This run uses the IHP SG13G2 PDK with a modified .lib file. The gates' delay, capacitance and power values were changed, so the results differ from those of the original IHP SG13G2. The other PDK files (.lef, .gds, wire RC) are unchanged.

`src/rtl/word_serializer_pkg.sv`:
```
// word_serializer_pkg: shared widths and FSM encoding for the word serializer.
package word_serializer_pkg;
    localparam int WORD_W = 32;
    localparam int IDX_W = 5;
    typedef enum logic {IDLE = 1'b0, SHIFT = 1'b1} state_t;
endpackage

```
`src/rtl/word_serializer_mux.sv`:
```
// mux_32to1: selects one bit of a 32-bit word by a 5-bit index.
module mux_32to1
    import word_serializer_pkg::*;
(
    input  logic [WORD_W-1:0] in,
    input  logic [IDX_W-1:0]  switch,
    output logic              out
);
    assign out = in[switch];
endmodule

```
`src/rtl/word_serializer.sv`:
```
// word_serializer: streams a 32-bit word out one bit per accepted beat,
// reloading on the final beat so back-to-back words leave no bubble.
module word_serializer
    import word_serializer_pkg::*;
#(
    parameter bit MSB_FIRST = 1'b0
) (
    input  logic              clk,
    input  logic              rst_n,
    input  logic              load_valid,
    output logic              load_ready,
    input  logic [WORD_W-1:0] load_data,
    output logic              ser_bit,
    output logic              ser_valid,
    input  logic              ser_ready,
    output logic              ser_last,
    output logic              busy
);
    localparam logic [IDX_W-1:0] FIRST_IDX = MSB_FIRST ? IDX_W'(WORD_W - 1) : '0;
    localparam logic [IDX_W-1:0] LAST_IDX  = MSB_FIRST ? '0 : IDX_W'(WORD_W - 1);

    state_t             state;
    logic [WORD_W-1:0]  word;
    logic [IDX_W-1:0]   idx;
    logic               mux_out;

    mux_32to1 u_mux (
        .in     (word),
        .switch (idx),
        .out    (mux_out)
    );

    assign ser_valid  = state == SHIFT;
    assign busy       = ser_valid;
    assign ser_last   = ser_valid && idx == LAST_IDX;
    assign ser_bit    = ser_valid && mux_out;
    assign load_ready = !ser_valid || (ser_last && ser_ready);

    // A load on the final beat takes priority over returning to IDLE.
    always_ff @(posedge clk or negedge rst_n) begin
        if (!rst_n) begin
            state <= IDLE;
            word  <= '0;
            idx   <= '0;
        end else if (load_valid && load_ready) begin
            state <= SHIFT;
            word  <= load_data;
            idx   <= FIRST_IDX;
        end else if (ser_valid && ser_ready) begin
            if (ser_last)
                state <= IDLE;
            else
                idx <= MSB_FIRST ? idx - 5'd1 : idx + 5'd1;
        end
    end
endmodule

```
`config.mk`:
```
export PLATFORM = ihp-sg13g2
export DESIGN_NAME = word_serializer
export DESIGN_NICKNAME = d
export VERILOG_FILES = /design/src/rtl/word_serializer_pkg.sv /design/src/rtl/word_serializer_mux.sv /design/src/rtl/word_serializer.sv
export SDC_FILE = /design/constraint.sdc
export NUM_CORES = 1
export LEC_CHECK = 0
export ABC_CLOCK_PERIOD_IN_PS = 3100
export BUFFER_PORTS_ARGS = -buffer_cell sg13g2_buf_2
export CAP_MARGIN = 20
export CORE_MARGIN = 25
export CORE_UTILIZATION = 45
export DETAILED_ROUTE_END_ITERATION = 10
export LIB_FILES = /design/modified/sg13g2_stdcell_typ_1p20V_25C.lib
export MAX_ROUTING_LAYER = Metal4
export PLACE_DENSITY = 0.69
export SYNTH_ARGS = -nofsm -noshare
export SYNTH_HDL_FRONTEND = slang
export SYNTH_SLANG_ARGS = --single-unit
```
`constraint.sdc`:
```
create_clock -name clk -period 3.1 [get_ports clk]
set_input_delay 0.31 -clock clk [delete_from_list [all_inputs] [get_ports clk]]
set_output_delay 0.31 -clock clk [all_outputs]
set_load 0.01 [all_outputs]
```
`ihp-sg13g2_excerpts/config.mk`:
```
# From ihp-sg13g2/config.mk (excerpt)
# A value set with ?= is a default, which the design's own settings replace.
export DONT_USE_CELLS += \
sg13g2_lgcp_1 \
sg13g2_sighold \
sg13g2_slgcp_1 \
sg13g2_dfrbp_2
export IO_PLACER_V ?= Metal2
export IO_PLACER_H ?= Metal3
export CORE_MARGIN ?= 17.5
export PLACE_DENSITY ?= 0.65
export MIN_ROUTING_LAYER    ?= Metal2
export MAX_ROUTING_LAYER    ?= Metal5
```
`ihp-sg13g2_excerpts/tech.lef`:
```
# From ihp-sg13g2/lef/sg13g2_tech.lef (excerpt)
LAYER Metal1
  TYPE ROUTING ;
  DIRECTION HORIZONTAL ;
  PITCH 0.42 ;
  WIDTH 0.16 ;
END Metal1
LAYER Metal2
  TYPE ROUTING ;
  DIRECTION VERTICAL ;
  PITCH 0.48 ;
  WIDTH 0.20 ;
END Metal2
LAYER Metal3
  TYPE ROUTING ;
  DIRECTION HORIZONTAL ;
  PITCH 0.42 ;
  WIDTH 0.20 ;
END Metal3
LAYER Metal4
  TYPE ROUTING ;
  DIRECTION VERTICAL ;
  PITCH 0.48 ;
  WIDTH 0.20 ;
END Metal4
LAYER Metal5
  TYPE ROUTING ;
  DIRECTION HORIZONTAL ;
  PITCH 0.42 ;
  WIDTH 0.20 ;
END Metal5
# From ihp-sg13g2/lef/sg13g2_stdcell.lef (excerpt)
SITE CoreSite
  CLASS CORE ;
  SIZE 0.48 BY 3.78 ;
END CoreSite
```
`ihp-sg13g2_excerpts/setRC.tcl`:
```
# From ihp-sg13g2/setRC.tcl (excerpt)
# Resistance in kohm and capacitance in pF, per um of wire. Final timing uses extracted values instead.
set_layer_rc -layer Metal2 -resistance 2.53519E-03 -capacitance 1.69121E-04
set_layer_rc -layer Metal3 -resistance 1.54329E-03 -capacitance 1.82832E-04
set_layer_rc -layer Metal4 -resistance 6.31424E-04 -capacitance 1.66454E-04
set_layer_rc -layer Metal5 -resistance 6.84051E-04 -capacitance 8.57431E-05
set_wire_rc -signal -resistance 2.07259E-03 -capacitance 1.73072E-04
set_wire_rc -clock -resistance 2.48603E-03 -capacitance 1.44812E-04
```
`ihp-sg13g2_excerpts/modified/cells.lib`:
```
/* modified .lib (not the original values) */
/* An excerpt, not the whole library; the values are the modified ones that the flow read. It holds,
   for a selection of cell families, the type with the most total area after synthesis (run 1). It
   also covers part of the worst setup path after synthesis (run 1). Some of that path's arcs have
   their delay table, with only the index points near the path's slews and loads. Where several
   tables fit an arc's edges, the slowest sets its delay; tables that set no delay on this path are
   left out. Further tables are examples, with their first few index points only. Other cells,
   attributes and tables are omitted. */
/* /design/modified/sg13g2_stdcell_typ_1p20V_25C.lib (modified) */
library (sg13g2_stdcell_typ_1p20V_25C) {
  delay_model : table_lookup;
  capacitive_load_unit (1,pf);
  leakage_power_unit : "1pW";
  time_unit : "1ns";
  voltage_unit : "1V";
  nom_voltage : 1.2;
  power_lut_template (POWER_7x7ds1) {
    variable_1 : input_transition_time;
    variable_2 : total_output_net_capacitance;
  }
  lu_table_template (TIMING_DELAY_7x7ds1) {
    variable_1 : input_net_transition;
    variable_2 : total_output_net_capacitance;
  }
  power_lut_template (passive_POWER_7x1ds1) {
    variable_1 : input_transition_time;
  }
  cell (sg13g2_a21oi_1) {
    area : 9.072;
    cell_leakage_power : 100.74;
    pin (Y) {
      direction : "output";
      function : "!((A1*A2)+B1)";
      timing () {
        related_pin : "A1";
        timing_sense : negative_unate;
        timing_type : combinational;
        cell_rise (TIMING_DELAY_7x7ds1) {
          index_1 ("0.0186, 0.0966");
          index_2 ("0.001, 0.0234, 0.039");
          values ( \
            "0.0408119, 0.155472, 0.2338", \
            "0.0632036, 0.183711, 0.262409" \
          );
        }
      }
    }
    pin (A1) {
      direction : "input";
      capacitance : 0.00259197;
    }
    pin (A2) {
      direction : "input";
      capacitance : 0.00262256;
    }
    pin (B1) {
      direction : "input";
      capacitance : 0.00247533;
    }
  }
  cell (sg13g2_and2_1) {
    area : 9.072;
    cell_leakage_power : 104.584;
    pin (X) {
      direction : "output";
      function : "(A*B)";
    }
    pin (A) {
      direction : "input";
      capacitance : 0.00282224;
    }
    pin (B) {
      direction : "input";
      capacitance : 0.00281509;
    }
  }
  cell (sg13g2_and2_2) {
    area : 10.8864;
    pin (X) {
      direction : "output";
      function : "(A*B)";
      timing () {
        related_pin : "B";
        timing_sense : positive_unate;
        timing_type : combinational;
        cell_rise (TIMING_DELAY_7x7ds1) {
          index_1 ("0.174, 0.3294, 0.6408");
          index_2 ("0.001, 0.0468");
          values ( \
            "0.118579, 0.184422", \
            "0.148934, 0.217804", \
            "0.193119, 0.268185" \
          );
        }
      }
    }
    pin (A) {
      direction : "input";
      capacitance : 0.00281789;
    }
    pin (B) {
      direction : "input";
      capacitance : 0.00283407;
    }
  }
  cell (sg13g2_buf_16) {
    area : 45.36;
    cell_leakage_power : 568.01;
    pin (X) {
      direction : "output";
      function : "A";
      timing () {
        related_pin : "A";
        timing_sense : positive_unate;
        timing_type : combinational;
        cell_rise (TIMING_DELAY_7x7ds1) {
          index_1 ("0.0186, 0.0966, 0.174");
          index_2 ("0.001, 0.3744");
          values ( \
            "0.0475742, 0.110451", \
            "0.0795685, 0.14346", \
            "0.100322, 0.165927" \
          );
        }
      }
      internal_power () {
        related_pin : "A";
        rise_power (POWER_7x7ds1) {
          index_1 ("0.0186, 0.0966, 0.174");
          index_2 ("0.001, 0.3744, 0.624");
          values ( \
            "0.0710501, 0.0790669, 0.0796013", \
            "0.0699328, 0.0754972, 0.0773439", \
            "0.0710709, 0.0742778, 0.0748306" \
          );
        }
      }
    }
    pin (A) {
      direction : "input";
      capacitance : 0.0156859;
    }
  }
  cell (sg13g2_dfrbpq_1) {
    area : 48.9888;
    cell_leakage_power : 301.204;
    pin (Q) {
      direction : "output";
      function : "IQ";
      timing () {
        related_pin : "CLK";
        timing_sense : non_unate;
        timing_type : rising_edge;
        cell_rise (TIMING_DELAY_7x7ds1) {
          index_1 ("0.0186, 0.0966, 0.174");
          index_2 ("0.001, 0.0234");
          values ( \
            "0.12036, 0.170598", \
            "0.14929, 0.199971", \
            "0.169055, 0.219643" \
          );
        }
      }
    }
    pin (CLK) {
      direction : "input";
      capacitance : 0.00252041;
      internal_power () {
        rise_power (passive_POWER_7x1ds1) {
          index_1 ("0.0186, 0.0966");
          values ( \
            "0.0102735, 0.00991427" \
          );
        }
      }
    }
    pin (D) {
      direction : "input";
      capacitance : 0.00129185;
    }
    pin (RESET_B) {
      direction : "input";
      capacitance : 0.00462886;
    }
    ff (IQ,IQN) {
      clear : "RESET_B'";
      clocked_on : "CLK";
      next_state : "D";
    }
  }
  cell (sg13g2_inv_1) {
    area : 5.4432;
    cell_leakage_power : 39.062;
    pin (Y) {
      direction : "output";
      function : "!(A)";
      timing () {
        related_pin : "A";
        timing_sense : negative_unate;
        timing_type : combinational;
        cell_rise (TIMING_DELAY_7x7ds1) {
          index_1 ("0.0186, 0.0966");
          index_2 ("0.001, 0.0234");
          values ( \
            "0.0205647, 0.0848969", \
            "0.0398334, 0.127379" \
          );
        }
      }
    }
    pin (A) {
      direction : "input";
      capacitance : 0.00278143;
    }
  }
  cell (sg13g2_mux2_1) {
    area : 18.144;
    cell_leakage_power : 177.364;
    pin (X) {
      direction : "output";
      function : "(!S*A0)+(S*A1)";
      timing () {
        related_pin : "S";
        timing_sense : negative_unate;
        timing_type : combinational;
        when : "(A0 * !A1)";
        cell_fall (TIMING_DELAY_7x7ds1) {
          index_1 ("0.0186, 0.0966");
          index_2 ("0.001, 0.0234");
          values ( \
            "0.133063, 0.196497", \
            "0.165112, 0.228477" \
          );
        }
      }
      internal_power () {
        related_pin : "S";
        rise_power (POWER_7x7ds1) {
          index_1 ("0.0186, 0.0966");
          index_2 ("0.001, 0.0234, 0.039");
          values ( \
            "0.00526453, 0.00548527, 0.00550122", \
            "0.00521155, 0.0054211, 0.00545498" \
          );
        }
      }
    }
    pin (A0) {
      direction : "input";
      capacitance : 0.00344788;
    }
    pin (A1) {
      direction : "input";
      capacitance : 0.00357692;
    }
    pin (S) {
      direction : "input";
      capacitance : 0.00626238;
    }
  }
  cell (sg13g2_nand2b_1) {
    area : 9.072;
    cell_leakage_power : 78.457;
    pin (Y) {
      direction : "output";
      function : "!(!A_N*B)";
    }
    pin (A_N) {
      direction : "input";
      capacitance : 0.00262335;
    }
    pin (B) {
      direction : "input";
      capacitance : 0.00353968;
    }
  }
  cell (sg13g2_nand4_1) {
    area : 10.8864;
    pin (Y) {
      direction : "output";
      function : "!(A*B*C*D)";
      timing () {
        related_pin : "D";
        timing_sense : negative_unate;
        timing_type : combinational;
        cell_fall (TIMING_DELAY_7x7ds1) {
          index_1 ("0.0186, 0.0966");
          index_2 ("0.001, 0.0234");
          values ( \
            "0.0613877, 0.193059", \
            "0.0805076, 0.214589" \
          );
        }
      }
    }
    pin (A) {
      direction : "input";
      capacitance : 0.00335911;
    }
    pin (B) {
      direction : "input";
      capacitance : 0.0035221;
    }
    pin (C) {
      direction : "input";
      capacitance : 0.00354401;
    }
    pin (D) {
      direction : "input";
      capacitance : 0.00350923;
    }
  }
  cell (sg13g2_nor2_1) {
    area : 7.2576;
    cell_leakage_power : 64.6803;
    pin (Y) {
      direction : "output";
      function : "!(A+B)";
      timing () {
        related_pin : "A";
        timing_sense : negative_unate;
        timing_type : combinational;
        cell_rise (TIMING_DELAY_7x7ds1) {
          index_1 ("0.0186, 0.0966, 0.174");
          index_2 ("0.001, 0.0234");
          values ( \
            "0.0302025, 0.1245", \
            "0.0472396, 0.146909", \
            "0.056497, 0.166461" \
          );
        }
      }
    }
    pin (A) {
      direction : "input";
      capacitance : 0.00310149;
    }
    pin (B) {
      direction : "input";
      capacitance : 0.00297744;
    }
  }
  cell (sg13g2_o21ai_1) {
    area : 9.072;
    cell_leakage_power : 106.378;
    pin (Y) {
      direction : "output";
      function : "!((A1+A2)*B1)";
      timing () {
        related_pin : "A2";
        timing_sense : negative_unate;
        timing_type : combinational;
        cell_rise (TIMING_DELAY_7x7ds1) {
          index_1 ("0.0966, 0.174, 0.3294");
          index_2 ("0.001, 0.0234");
          values ( \
            "0.0808656, 0.231833", \
            "0.0998586, 0.263851", \
            "0.12726, 0.323373" \
          );
        }
      }
    }
    pin (A1) {
      direction : "input";
      capacitance : 0.00330412;
    }
    pin (A2) {
      direction : "input";
      capacitance : 0.00327379;
    }
    pin (B1) {
      direction : "input";
      capacitance : 0.00314544;
    }
  }
  cell (sg13g2_xor2_1) {
    area : 14.5152;
    cell_leakage_power : 133.068;
    pin (X) {
      direction : "output";
      function : "(A^B)";
      timing () {
        related_pin : "A";
        timing_sense : non_unate;
        timing_type : combinational;
        cell_rise (TIMING_DELAY_7x7ds1) {
          index_1 ("0.0186, 0.0966, 0.174");
          index_2 ("0.001, 0.0234");
          values ( \
            "0.0734077, 0.238334", \
            "0.109175, 0.279709", \
            "0.131062, 0.314538" \
          );
        }
      }
    }
    pin (A) {
      direction : "input";
      capacitance : 0.00758376;
    }
    pin (B) {
      direction : "input";
      capacitance : 0.00677901;
    }
  }
}
```
Results with the modified .lib:
======== Use of the excerpt's cells after synthesis (run 1) ========
cells by type
  library cell                   number  area (um^2)
  dfrbpq_1                       38      1861.6
  mux2_1                         36      653.2
  buf_16                         5       226.8
  o21ai_1                        5       45.4
  nor2_1                         6       43.5
  nand2b_1                       4       36.3
  xor2_1                         2       29.0
  nand4_1                        2       21.8
  a21oi_1                        2       18.1
  and2_1                         2       18.1
  inv_1                          3       16.3
  and2_2                         1       10.9
  types not in the excerpt (14)  26      491.7
  all cells                      132     3472.8

======== Cell delays on the worst setup path before layout (run 1) ========
OpenSTA, ideal clock, no wires.
launch
  path kind ............................... register -> register
  launch clock arrival .................... 0.0000 ns
arc by arc
  library cell  arc       edges         input slew (ns)  fanout  load capacitance (pF)  cell delay (ns)  output arrival (ns)
  dfrbpq_1      CLK -> Q  rise -> rise  0.0000           1       0.0160                 0.1469           0.1469
  buf_16        A -> X    rise -> rise  0.0574           10      0.0498                 0.0718           0.2187
  and2_1        A -> X    rise -> rise  0.0238           2       0.0060                 0.0687           0.2874
  nand4_1       D -> Y    rise -> fall  0.0319           5       0.0190                 0.1708           0.4582
  o21ai_1       A2 -> Y   fall -> rise  0.1769           3       0.0166                 0.2148           0.6730
  and2_2        B -> X    rise -> rise  0.1938           1       0.0160                 0.1441           0.8171
  buf_16        A -> X    rise -> rise  0.0444           9       0.0858                 0.0725           0.8896
  buf_16        A -> X    rise -> rise  0.0307           10      0.0632                 0.0630           0.9526
  mux2_1        S -> X    rise -> fall  0.0256           1       0.0013                 0.1368           1.0894
end of the path
  data arrival time ....................... 1.0894 ns
  data required time ...................... 3.0068 ns
  setup slack ............................. 1.9174 ns

Results with the modified .lib:
==> results of run 1 <==
## final cells by class
type / count / area, um2
Clock buffer: 9 / 131
Fill cell: 403 / 3480
Inverter: 3 / 16.3
Sequential cell: 38 / 1860
Multi-Input combinational cell: 80 / 1290
Clock inverter: 2 / 10.9
Timing Repair Buffer: 55 / 472
## power by group through the flow
stage / Combinational, mW / Sequential [mW] / Clock (mW)
floorplan: 0.355 / 0.978 / 0
global placement: 0.354 / 1.03 / 0
detailed placement: 0.364 / 1.04 / 0
CTS: 0.365 / 1.03 / 0.207
global route: 0.402 / 1.05 / 0.226
finish: 0.360 / 1.03 / 0.200
## cell usage in the layout, fill, tap and decap left out, drive strengths merged, types with 2 or more instances in the layout
| cell | n |
|---|---|
| a21oi | 2 |
| and2 | 3 |
| buf | 64 |
| dfrbpq | 38 |
| inv | 5 |
| mux2 | 37 |
| mux4 | 7 |
| nand2b | 4 |
| nand3 | 2 |
| nand4 | 2 |
| nor2 | 6 |
| nor2b | 3 |
| o21ai | 5 |
| xor2 | 2 |
## final timing paths
check | to | start | cells past startpoint | slack, ps
min in group asynchronous | word[18] | rst_n | 1 | 300
worst max register to register | word[7] | idx[0] | 7 | 1510
worst min register to register | word[22] | word[22] | 1 | 260
worst min-delay path | word[22] | word[22] | 1 | 260
max in group asynchronous | busy | rst_n | 4 | 2320
worst max-delay path | ser_bit | idx[2] | 6 | 1500
## registers in the layout, summed over array words and instances (netlist names)
| name | cells |
|---|---|
| busy | 1 |
| idx | 5 |
| word | 32 |
## worst reg2reg max path, delay by kind of cell (launching register included)
| kind | cells | stage delay [ps] |
|---|---|---|
| muxes | 1 | 210 |
| and+or+nand+nor | 3 | 460 |
| DFF | 1 | 210 |
| AOI/OAI and AO/OA | 1 | 200 |
| buffers and inverters | 2 | 420 |
## metal layers
layer | up-vias | part of all wire, %
Metal5 | - | 0
Metal4 | 0 | 0.89
Metal3 | 8 | 48
Metal2 | 504 | 51
Metal1 | 620 | -
## cell usage after synthesis, types with 2 or more instances
library cell	instances	share of area [%]
sg13g2_a21oi_1	2	0.52
sg13g2_and2_1	2	0.52
sg13g2_mux2_1	36	19
sg13g2_nand2b_1	4	1.0
sg13g2_dfrbpq_1	38	54
sg13g2_inv_1	3	0.47
sg13g2_nor2_1	6	1.3
sg13g2_nand3_1	2	0.52
sg13g2_buf_8	2	1.4
sg13g2_buf_1	3	0.63
sg13g2_nor2b_1	3	0.78
sg13g2_mux4_1	7	7.7
sg13g2_o21ai_1	5	1.3
sg13g2_buf_16	5	6.5
sg13g2_xor2_1	2	0.84
sg13g2_nand4_1	2	0.63
## cells by family (layout without fill, tap and decap cells)
logic type	after synthesis	count (layout)	share of synthesized area, %
xor gates and xnor gates	2	2	0.836
DFF	38	38	53.6
AOI/OAI and AO/OA	8	8	2.25
buffers and inverters	14	69	9.25
muxes	44	44	27.1
and+or+nand+nor	26	26	7.00
## per-stage QoR
stage / cell area (um2) / hold slack [ps] / setup slack (ps)
after global routing: 3780 / 253 / 1380
after detailed placement: 3640 / 257 / 1530
after floorplan: 3470 / 227 / 1920
after CTS: 3780 / 263 / 1470
final: 3780 / 264 / 1500
after global placement: 3640 / 251 / 1600
==> reports/qor.yml, run 1 <==
grt:
  grt-ovfl-total: 0
  grt_most_used_layer: "Metal2"
  grt_antenna_before_repair: 0
  groute.usage.overall_pct: 5.95
  grt_first_pass_wirelength_mm: 8.88
  metal2_track_usage_gr_pct: 9.90
  grt_use_metal3_pct: 7.51
  grt_pass1_vias: 1285
  pin_count_of_the_biggest_net_entering_global_routing: 9
  gr-usage-metal4_pct: 0
power_and_ir_drop:
  power.net_switching_uw: 371
  leak_pwr_nw: 113
  power-per-cell-area_nw_per_um2: 420
  internal_power_mw: 1.22
  peakVddDrop_mv: 3.09
  p_sw_share_pct: 23.4
  pwr-share-comb_pct: 22.7
  seq_power_share_pct: 64.7
  clkPwrFrac_pct: 12.6
  totalPowerFinal_mw: 1.59
floorplan:
  placementRows: 22
  initial_utilization_pct: 47.8
  floorplan.tapcells: 0
  fp.dieW_um: 138
  floorplan.core_area_um2: 7260
  io-pin-count: 41
  die_area_um2: 19000
  dieHeight_um: 138
sta:
  grt_setup_unrepaired: "no"
  drv_fanout: 0
  finalSetupViolations: 0
  timing.fmax_mhz: 623
  final.setup.tns_ps: 0
  fin_crit_sh_pct: 51.8
  timing_max_transition_violations_final: 0
  finalHoldViolCount: 0
  slew_of_the_pin_with_the_lowest_slew_margin_ps: 267
  final.setup_skew_ps: 1.65
  worst_relative_slew_slack_pct: 89.3
  clock_period_minus_final_worst_setup_slack_ps: 1610
placed_design:
  post-place-cells: 176
  gp_congestion: 0.630
  dpl.hpwl_mm: 4.73
  number_of_input_and_output_port_buffers_inserted: 40
synthesis:
  synth.cell_area_um2: 3470
  ys_types: 26
  ys_ff_latch: 38
  synth_seq_area_share_pct: 53.6
  post_synth.cell_area_avg_um2: 26.3
  number_of_cells_produced_by_synthesis: 132
  ys_warn_count: 1
  post_synth_top_flop: "sg13g2_dfrbpq_1"
  postSynthNetCount: 168
clocking:
  cts_hold_repair.buffers: 0
  clock_latency_ps: 180
  clock-sinks: 38
  ctsResizeCount: 0
  postCtsSetupRepairBufs: 0
  clk_pin_slew_worst_paths_ps: 30
  numCtsBuffers: 9
  htree_num_levels: 3
  clk_root_buffer_cell: "sg13g2_buf_4"
  tritoncts: "done"
  clockBufferDepth: 2
outcome:
  status: "complete, no violations"
setup_path:
  crit_path_max_fanout: 7
  critPathBufInv: 2
  setup.worst_path.start_class: "register"
  worstSetupEndpointType: "primary output"
  worst_ep_arrival_time_ps: 1290
  slowest_stage_cell_on_the_critical_path: "sg13g2_buf_1"
  worstPathCellList: "buf_1 -> mux4_1 -> mux2_1 -> nand3_1 -> a221oi_1 -> buf_2"
  cp_slowest_stage_delay_ps: 270
  crit_family: "buffers and inverters"
  worstSetupPathType: "reg -> out"
  worst_ep_required_time_ps: 2790
routing:
  wirelength_metal2_mm: 2.98
  drt_iter0_markers: 42
  drt-pass1-iter-count: 4
  drt-total-wl_mm: 5.83
  ant_nets: 0
  route.detailed.drc: 0
  routed-wl-metal3_mm: 2.80
  metal4_wirelength_um: 52
  viasPerCell: 6.05
  routed-via-count: 1132
  routed_wire_length_per_instance_um: 31.2
final_layout:
  insertedDiodeCount: 0
  layout-area-overhead-vs-synth_pct: 8.88
  final_layout_net_count: 223
  post_layout_nonfiller_instances: 187
  final_util_pct: 52.0
  layout-drive-gt1-share_pct: 27.3
worst_hold_path:
  worstHoldPathType: "reg -> reg"
job:
  maxCapViolations: 0
(Power assumes the default switching activity.)
==> run 2: changes to the inputs <==
- ABC_AREA: unset -> 1
- ABC_CLOCK_PERIOD_IN_PS: 3100 -> 1600
- clock period: 3.1 -> 1.6 ns (I/O delays scaled with it)
Results with the modified .lib:
==> reports/qor.yml, run 2 <==
placed_design:
  gp_congestion: 0.660
  detailedPlace.worstSlack_ps: 455
  post-place-cells: 304
  number_of_input_and_output_port_buffers_inserted: 40
  dpl.hpwl_mm: 5.34
synthesis:
  synth_largest_area_cell: "sg13g2_dfrbpq_1"
  post_synth.cell_area_avg_um2: 13.9
  most_instantiated_library_cell_after_synthesis: "sg13g2_nor2_1"
  synth_top_area_share_pct: 52.8
  ys_warn_count: 1
  synth.cell_area_um2: 3520
  ys_types: 16
  post_synth_most_frequent_cells: "sg13g2_nor2_1 (50), sg13g2_nand2_1 (46), sg13g2_inv_1 (39)"
  synth_area_leaders: "sg13g2_dfrbpq_1 (53%), sg13g2_nor2_1 (10%), sg13g2_a21oi_1 (9.5%)"
  synth_seq_area_share_pct: 52.8
  post_synth_top_flop: "sg13g2_dfrbpq_1"
  postSynthNetCount: 290
  ys_ff_latch: 38
  number_of_cells_produced_by_synthesis: 254
setup_path:
  worst_r2r_path_depth: 8
  regToRegSetupSlack_ps: 430
  worstSetupEndpointType: "primary output"
  slowest_stage_cell_on_the_critical_path: "sg13g2_dfrbpq_1"
  worstSetupPathType: "reg -> out"
  crit_path_max_fanout: 8
  worst_ep_arrival_time_ps: 1100
  worstPathCellList: "buf_1 -> inv_1 -> buf_1 -> nand2_1 -> nand3_1 -> a21oi_1 -> nand2b_1 -> nand2_1 -> nor2b_1 -> buf_2"
  cp_slowest_stage_delay_ps: 160
  worst_r2r_startpoint: "idx[3]"
  setup.worst_path.start_class: "register"
  worst_ep_required_time_ps: 1440
  rr_endpoint: "word[10]"
grt:
  grt_antenna_before_repair: 0
  pin_count_of_the_biggest_net_entering_global_routing: 9
  grt_first_pass_wirelength_mm: 10.5
  groute.usage.overall_pct: 6.84
  grt-ovfl-total: 0
  grt_pass1_vias: 1791
final_layout:
  final_util_pct: 53.3
  insertedDiodeCount: 0
  seqCellArea_um2: 1860
  post_layout_nonfiller_instances: 315
  layout-area-overhead-vs-synth_pct: 15.5
  final_layout_net_count: 351
  layout-drive-gt1-share_pct: 16.2
  multiInputGateArea_um2: 1330
  registers.top_by_ff_count: "word"
  mostFrequentLayoutCells: "sg13g2_nor2_1 (50), sg13g2_nand2_1 (46), sg13g2_inv_1 (41), sg13g2_buf_2 (40), sg13g2_dfrbpq_1 (38)"
  most_common_cell_after_layout_fill_and_taps_aside: "sg13g2_nor2_1"
  fill_cells: 470
  largest_register_ff_count: 32
sta:
  setup_slack_ps: 344
  fin_crit_sh_pct: 78.5
  finalHoldViolCount: 0
  final.setup_skew_ps: 4.58
  grt_setup_unrepaired: "no"
  drv_fanout: 0
  final.setup.tns_ps: 0
  timing.fmax_mhz: 796
  worst_relative_slew_slack_pct: 91.8
  slew_of_the_pin_with_the_lowest_slew_margin_ps: 205
  clock_period_minus_final_worst_setup_slack_ps: 1260
  timing_max_transition_violations_final: 0
  finalSetupViolations: 0
job:
  maxCapViolations: 0
routing:
  route.detailed.drc: 0
  routed-via-count: 1632
  routed_wire_length_per_instance_um: 21.1
  ant_nets: 0
  drt-pass1-iter-count: 4
  drt_iter0_markers: 82
  viasPerCell: 5.18
  drt-total-wl_mm: 6.64
worst_hold_path:
  hold_path.startpoint: "load_valid"
  hold_path_end: "idx[4]"
  min_delay_path_depth: 2
  worstHoldPathType: "in -> reg"
floorplan:
  floorplan.core_area_um2: 7640
  fp.dieW_um: 138
  dieHeight_um: 138
  die_area_um2: 19200
  floorplan.tapcells: 0
  initial_utilization_pct: 46.1
  placementRows: 23
  io-pin-count: 41
clocking:
  clk_pin_slew_worst_paths_ps: 40
  clock-sinks: 38
  numCtsBuffers: 9
  clock_latency_ps: 190
  ctsResizeCount: 0
  postCtsSetupRepairBufs: 0
  cts_hold_repair.buffers: 0
  clk_root_buffer_cell: "sg13g2_buf_4"
  clockBufferDepth: 2
  tritoncts: "done"
  htree_num_levels: 3
power_and_ir_drop:
  power-per-cell-area_nw_per_um2: 792
  peakVddDrop_mv: 7.25
  leak_pwr_nw: 112
outcome:
  status: "complete, no violations"
-- run 2: logic make-up (layout without fill, tap and decap cells) --
logic type             after synthesis  in the layout  synth area share [%]
AND/OR/NAND/NOR                    125            125                  27.4
buffers and inverters               51            112                  9.37
AO/OA/AOI/OAI                       40             40                  10.3
flip-flops                          38             38                  52.8
-- run 2: how the worst max path moves through the flow --
| stage | start | endpoint | slack (ps) | cells past startpoint |
|---|---|---|---|---|
| after floorplan | idx[0] | word[20] | 660 | 9 |
| after global placement | idx[3] | word[15] | 500 | 9 |
| after detailed placement | idx[3] | word[10] | 460 | 8 |
| after CTS | idx[2] | ser_bit | 320 | 10 |
| after global routing | idx[2] | ser_bit | 200 | 10 |
| final | idx[2] | ser_bit | 340 | 10 |
-- run 2: layer usage --
| metal | GRT usage [%] | vias up | wire length [um] |
|---|---|---|---|
| Metal5 | - | - | 0 |
| Metal4 | 0 | 0 | 30 |
| Metal3 | 8.21 | 6 | 3080 |
| Metal2 | 11.9 | 692 | 3530 |
| Metal1 | - | 934 | - |
-- run 2: area by class of cell --
type	count	share of cell area, %
clock buffer	9	3.21
multi-input combinational	165	32.7
sequential	38	45.7
inverter	39	5.22
clock inverter	2	0.267
timing repair buffer	62	12.8
-- run 2: critical path: cells and delay by family, from the launching register on --
| kind | cells | cell delay (ps) |
|---|---|---|
| DFF | 1 | 160 |
| and+or+nand+nor | 5 | 230 |
| AOI/OAI and AO/OA | 1 | 80 |
| buffers and inverters | 4 | 440 |
-- run 2: power by group --
part / internal, mW / switching (mW) / total (mW)
sequential: 1.72 / 0.137 / 1.85
clock: 0.203 / 0.207 / 0.410
combinational: 0.369 / 0.590 / 0.958
-- run 2: per-stage QoR --
step | power, mW | cell area [um2] | hold WS, ps
after floorplan | 2.54 | 3520 | 209
after global placement | 2.81 | 3930 | 220
after detailed placement | 2.83 | 3930 | 222
after CTS | 3.25 | 4070 | 86.1
after global routing | 3.45 | 4070 | 86.0
final | 3.22 | 4070 | 96.7
==> run 3: changes to the inputs <==
- ABC_AREA: 1 -> 0
- ABC_CLOCK_PERIOD_IN_PS: 1600 -> 1100
- PLACE_DENSITY: 0.69 -> 0.72
- clock period: 1.6 -> 1.1 ns (I/O delays scaled with it)
Results with the modified .lib:
==> reports/qor.yml, run 3 (same netlist as run 1, synthesis figures left out) <==
sta:
  grt_setup_unrepaired: "yes"
  finalHoldViolCount: 0
  clock_period_minus_final_worst_setup_slack_ps: 1080
  timing.fmax_mhz: 924
  worst_relative_slew_slack_pct: 92.6
  finalSetupViolations: 0
  drv_fanout: 0
  final.setup_skew_ps: 3.25
  slew_of_the_pin_with_the_lowest_slew_margin_ps: 185
  timing_max_transition_violations_final: 0
  finalHoldWorstSlack_ps: 77.6
  fin_crit_sh_pct: 98.4
clocking:
  htree_num_levels: 3
  numCtsBuffers: 9
  clk_pin_slew_worst_paths_ps: 30
  clock_latency_ps: 180
  clockBufferDepth: 2
  tritoncts: "done"
  clock-sinks: 38
  cts_hold_repair.buffers: 0
  clk_root_buffer_cell: "sg13g2_buf_4"
setup_path:
  regToRegSetupSlack_ps: 50
  worstSetupPathType: "reg -> out"
  worstSetupEndpointType: "primary output"
  worst_r2r_startpoint: "idx[2]"
  worst_r2r_path_depth: 7
  worst_ep_required_time_ps: 990
  worst_ep_arrival_time_ps: 970
  crit_path_max_fanout: 6
  setup.worst_path.start_class: "register"
  rr_endpoint: "word[28]"
routing:
  viasPerCell: 6.16
  ant_nets: 0
  drt-pass1-iter-count: 3
  drt-total-wl_mm: 5.98
  drt_iter0_markers: 42
  routed-via-count: 1208
  route.detailed.drc: 0
  routed_wire_length_per_instance_um: 30.5
job:
  maxCapViolations: 0
floorplan:
  placementRows: 22
  io-pin-count: 41
  dieHeight_um: 138
  die_area_um2: 19000
  initial_utilization_pct: 47.8
  floorplan.core_area_um2: 7260
  fp.dieW_um: 138
  floorplan.tapcells: 0
placed_design:
  gp_congestion: 0.643
  dpl.hpwl_mm: 4.65
  number_of_input_and_output_port_buffers_inserted: 40
worst_hold_path:
  worstHoldPathType: "in -> reg"
  hold_path_end: "busy"
  hold_path.startpoint: "load_valid"
  min_delay_path_depth: 2
grt:
  pin_count_of_the_biggest_net_entering_global_routing: 9
  grt_pass1_vias: 1427
  grt-ovfl-total: 0
  grt_antenna_before_repair: 0
  grt_first_pass_wirelength_mm: 9.34
  groute.usage.overall_pct: 6.10
final_layout:
  insertedDiodeCount: 0
  layout-area-overhead-vs-synth_pct: 14.5
  layout-drive-gt1-share_pct: 32.7
  final_layout_net_count: 232
  largest_register_ff_count: 32
  fill_cells: 382
  most_common_cell_after_layout_fill_and_taps_aside: "sg13g2_buf_2"
  registers.top_by_ff_count: "word"
  mostFrequentLayoutCells: "sg13g2_buf_2 (42), sg13g2_mux2_1 (36), sg13g2_dfrbpq_1 (36), sg13g2_buf_1 (14), sg13g2_buf_4 (11)"
power_and_ir_drop:
  power-per-cell-area_nw_per_um2: 1170
  peakVddDrop_mv: 9.48
  totalPowerFinal_mw: 4.65
  leak_pwr_nw: 110
outcome:
  status: "complete, no violations"
## run 3: cell count changes in the layout (fill, tap and decap cells not counted), sizes merged, moves of 7 or more
| cell | before | now |
|---|---|---|
| mux2 | 0 | 37 |
| nand2 | 48 | 1 |
| mux4 | 0 | 7 |
| a21oi | 37 | 2 |
| nand3 | 12 | 2 |
| inv | 41 | 5 |
| nor2 | 50 | 6 |
## run 3: worst max path at each step
stage / slack, ps / from / endpoint / depth (start not counted)
after floorplan: -50 / idx[3] / word[13] / 8
after global placement: 100 / idx[0] / word[11] / 6
after detailed placement: 40 / idx[0] / word[1] / 6
after CTS: -2 / idx[2] / ser_bit / 6
after global routing: -80 / idx[0] / ser_bit / 7
final: 20 / idx[3] / ser_bit / 7
## run 3: area by class of cell
cell class	instances	area (um2)	share of cell area, %
Clock inverter	2	10.9	0.274
Sequential cell	38	1870	46.9
Timing Repair Buffer	64	653	16.4
Multi-Input combinational cell	80	1300	32.7
Clock buffer	9	131	3.28
Inverter	3	16.3	0.411
## run 3: timing repair
action,4_1_cts,5_1_grt
gates resized for setup,8,7
endpoints found under the setup margin,1,32
setup buffers,1,3
pin swaps,3,4
## run 3: critical path, stage by stage (launching register included)
cell and delay (ps):
sg13g2_dfrbpq_2 140, sg13g2_buf_4 90, sg13g2_mux4_1 220, sg13g2_nand2b_1 60, sg13g2_o21ai_1 40, sg13g2_and3_1 110
sg13g2_a221oi_1 30, sg13g2_buf_2 90
## run 3: per-layer routing
metal   global-route usage (%)  vias to the layer above  wire length [um]
Metal5                       -                        -                 0
Metal2                    9.47                      563              3020
Metal4                       0                        0                 2
Metal1                       -                      643                 -
Metal3                    8.22                        2              2960
## run 3: per-stage QoR
step	setup slack (ps)	cell area (um2)	cells	setup TNS, ps	utilization (%)
2_1_floorplan	-47.2	3470	132	-1210	-
3_3_place_gp	104	3700	181	0	50.9
3_5_place_dp	42.1	3700	181	0	50.9
4_1_cts	-2.07	3890	193	-3.12	53.5
5_1_grt	-76.5	3980	196	-138	54.7
6_report	18.1	3980	196	0	54.7
## run 3: where the power goes
group,total (mW),internal (mW),switching (mW)
logic,1.23,0.695,0.535
registers,2.85,2.57,0.279
clock network,0.574,0.295,0.279
total,4.65,3.56,1.09
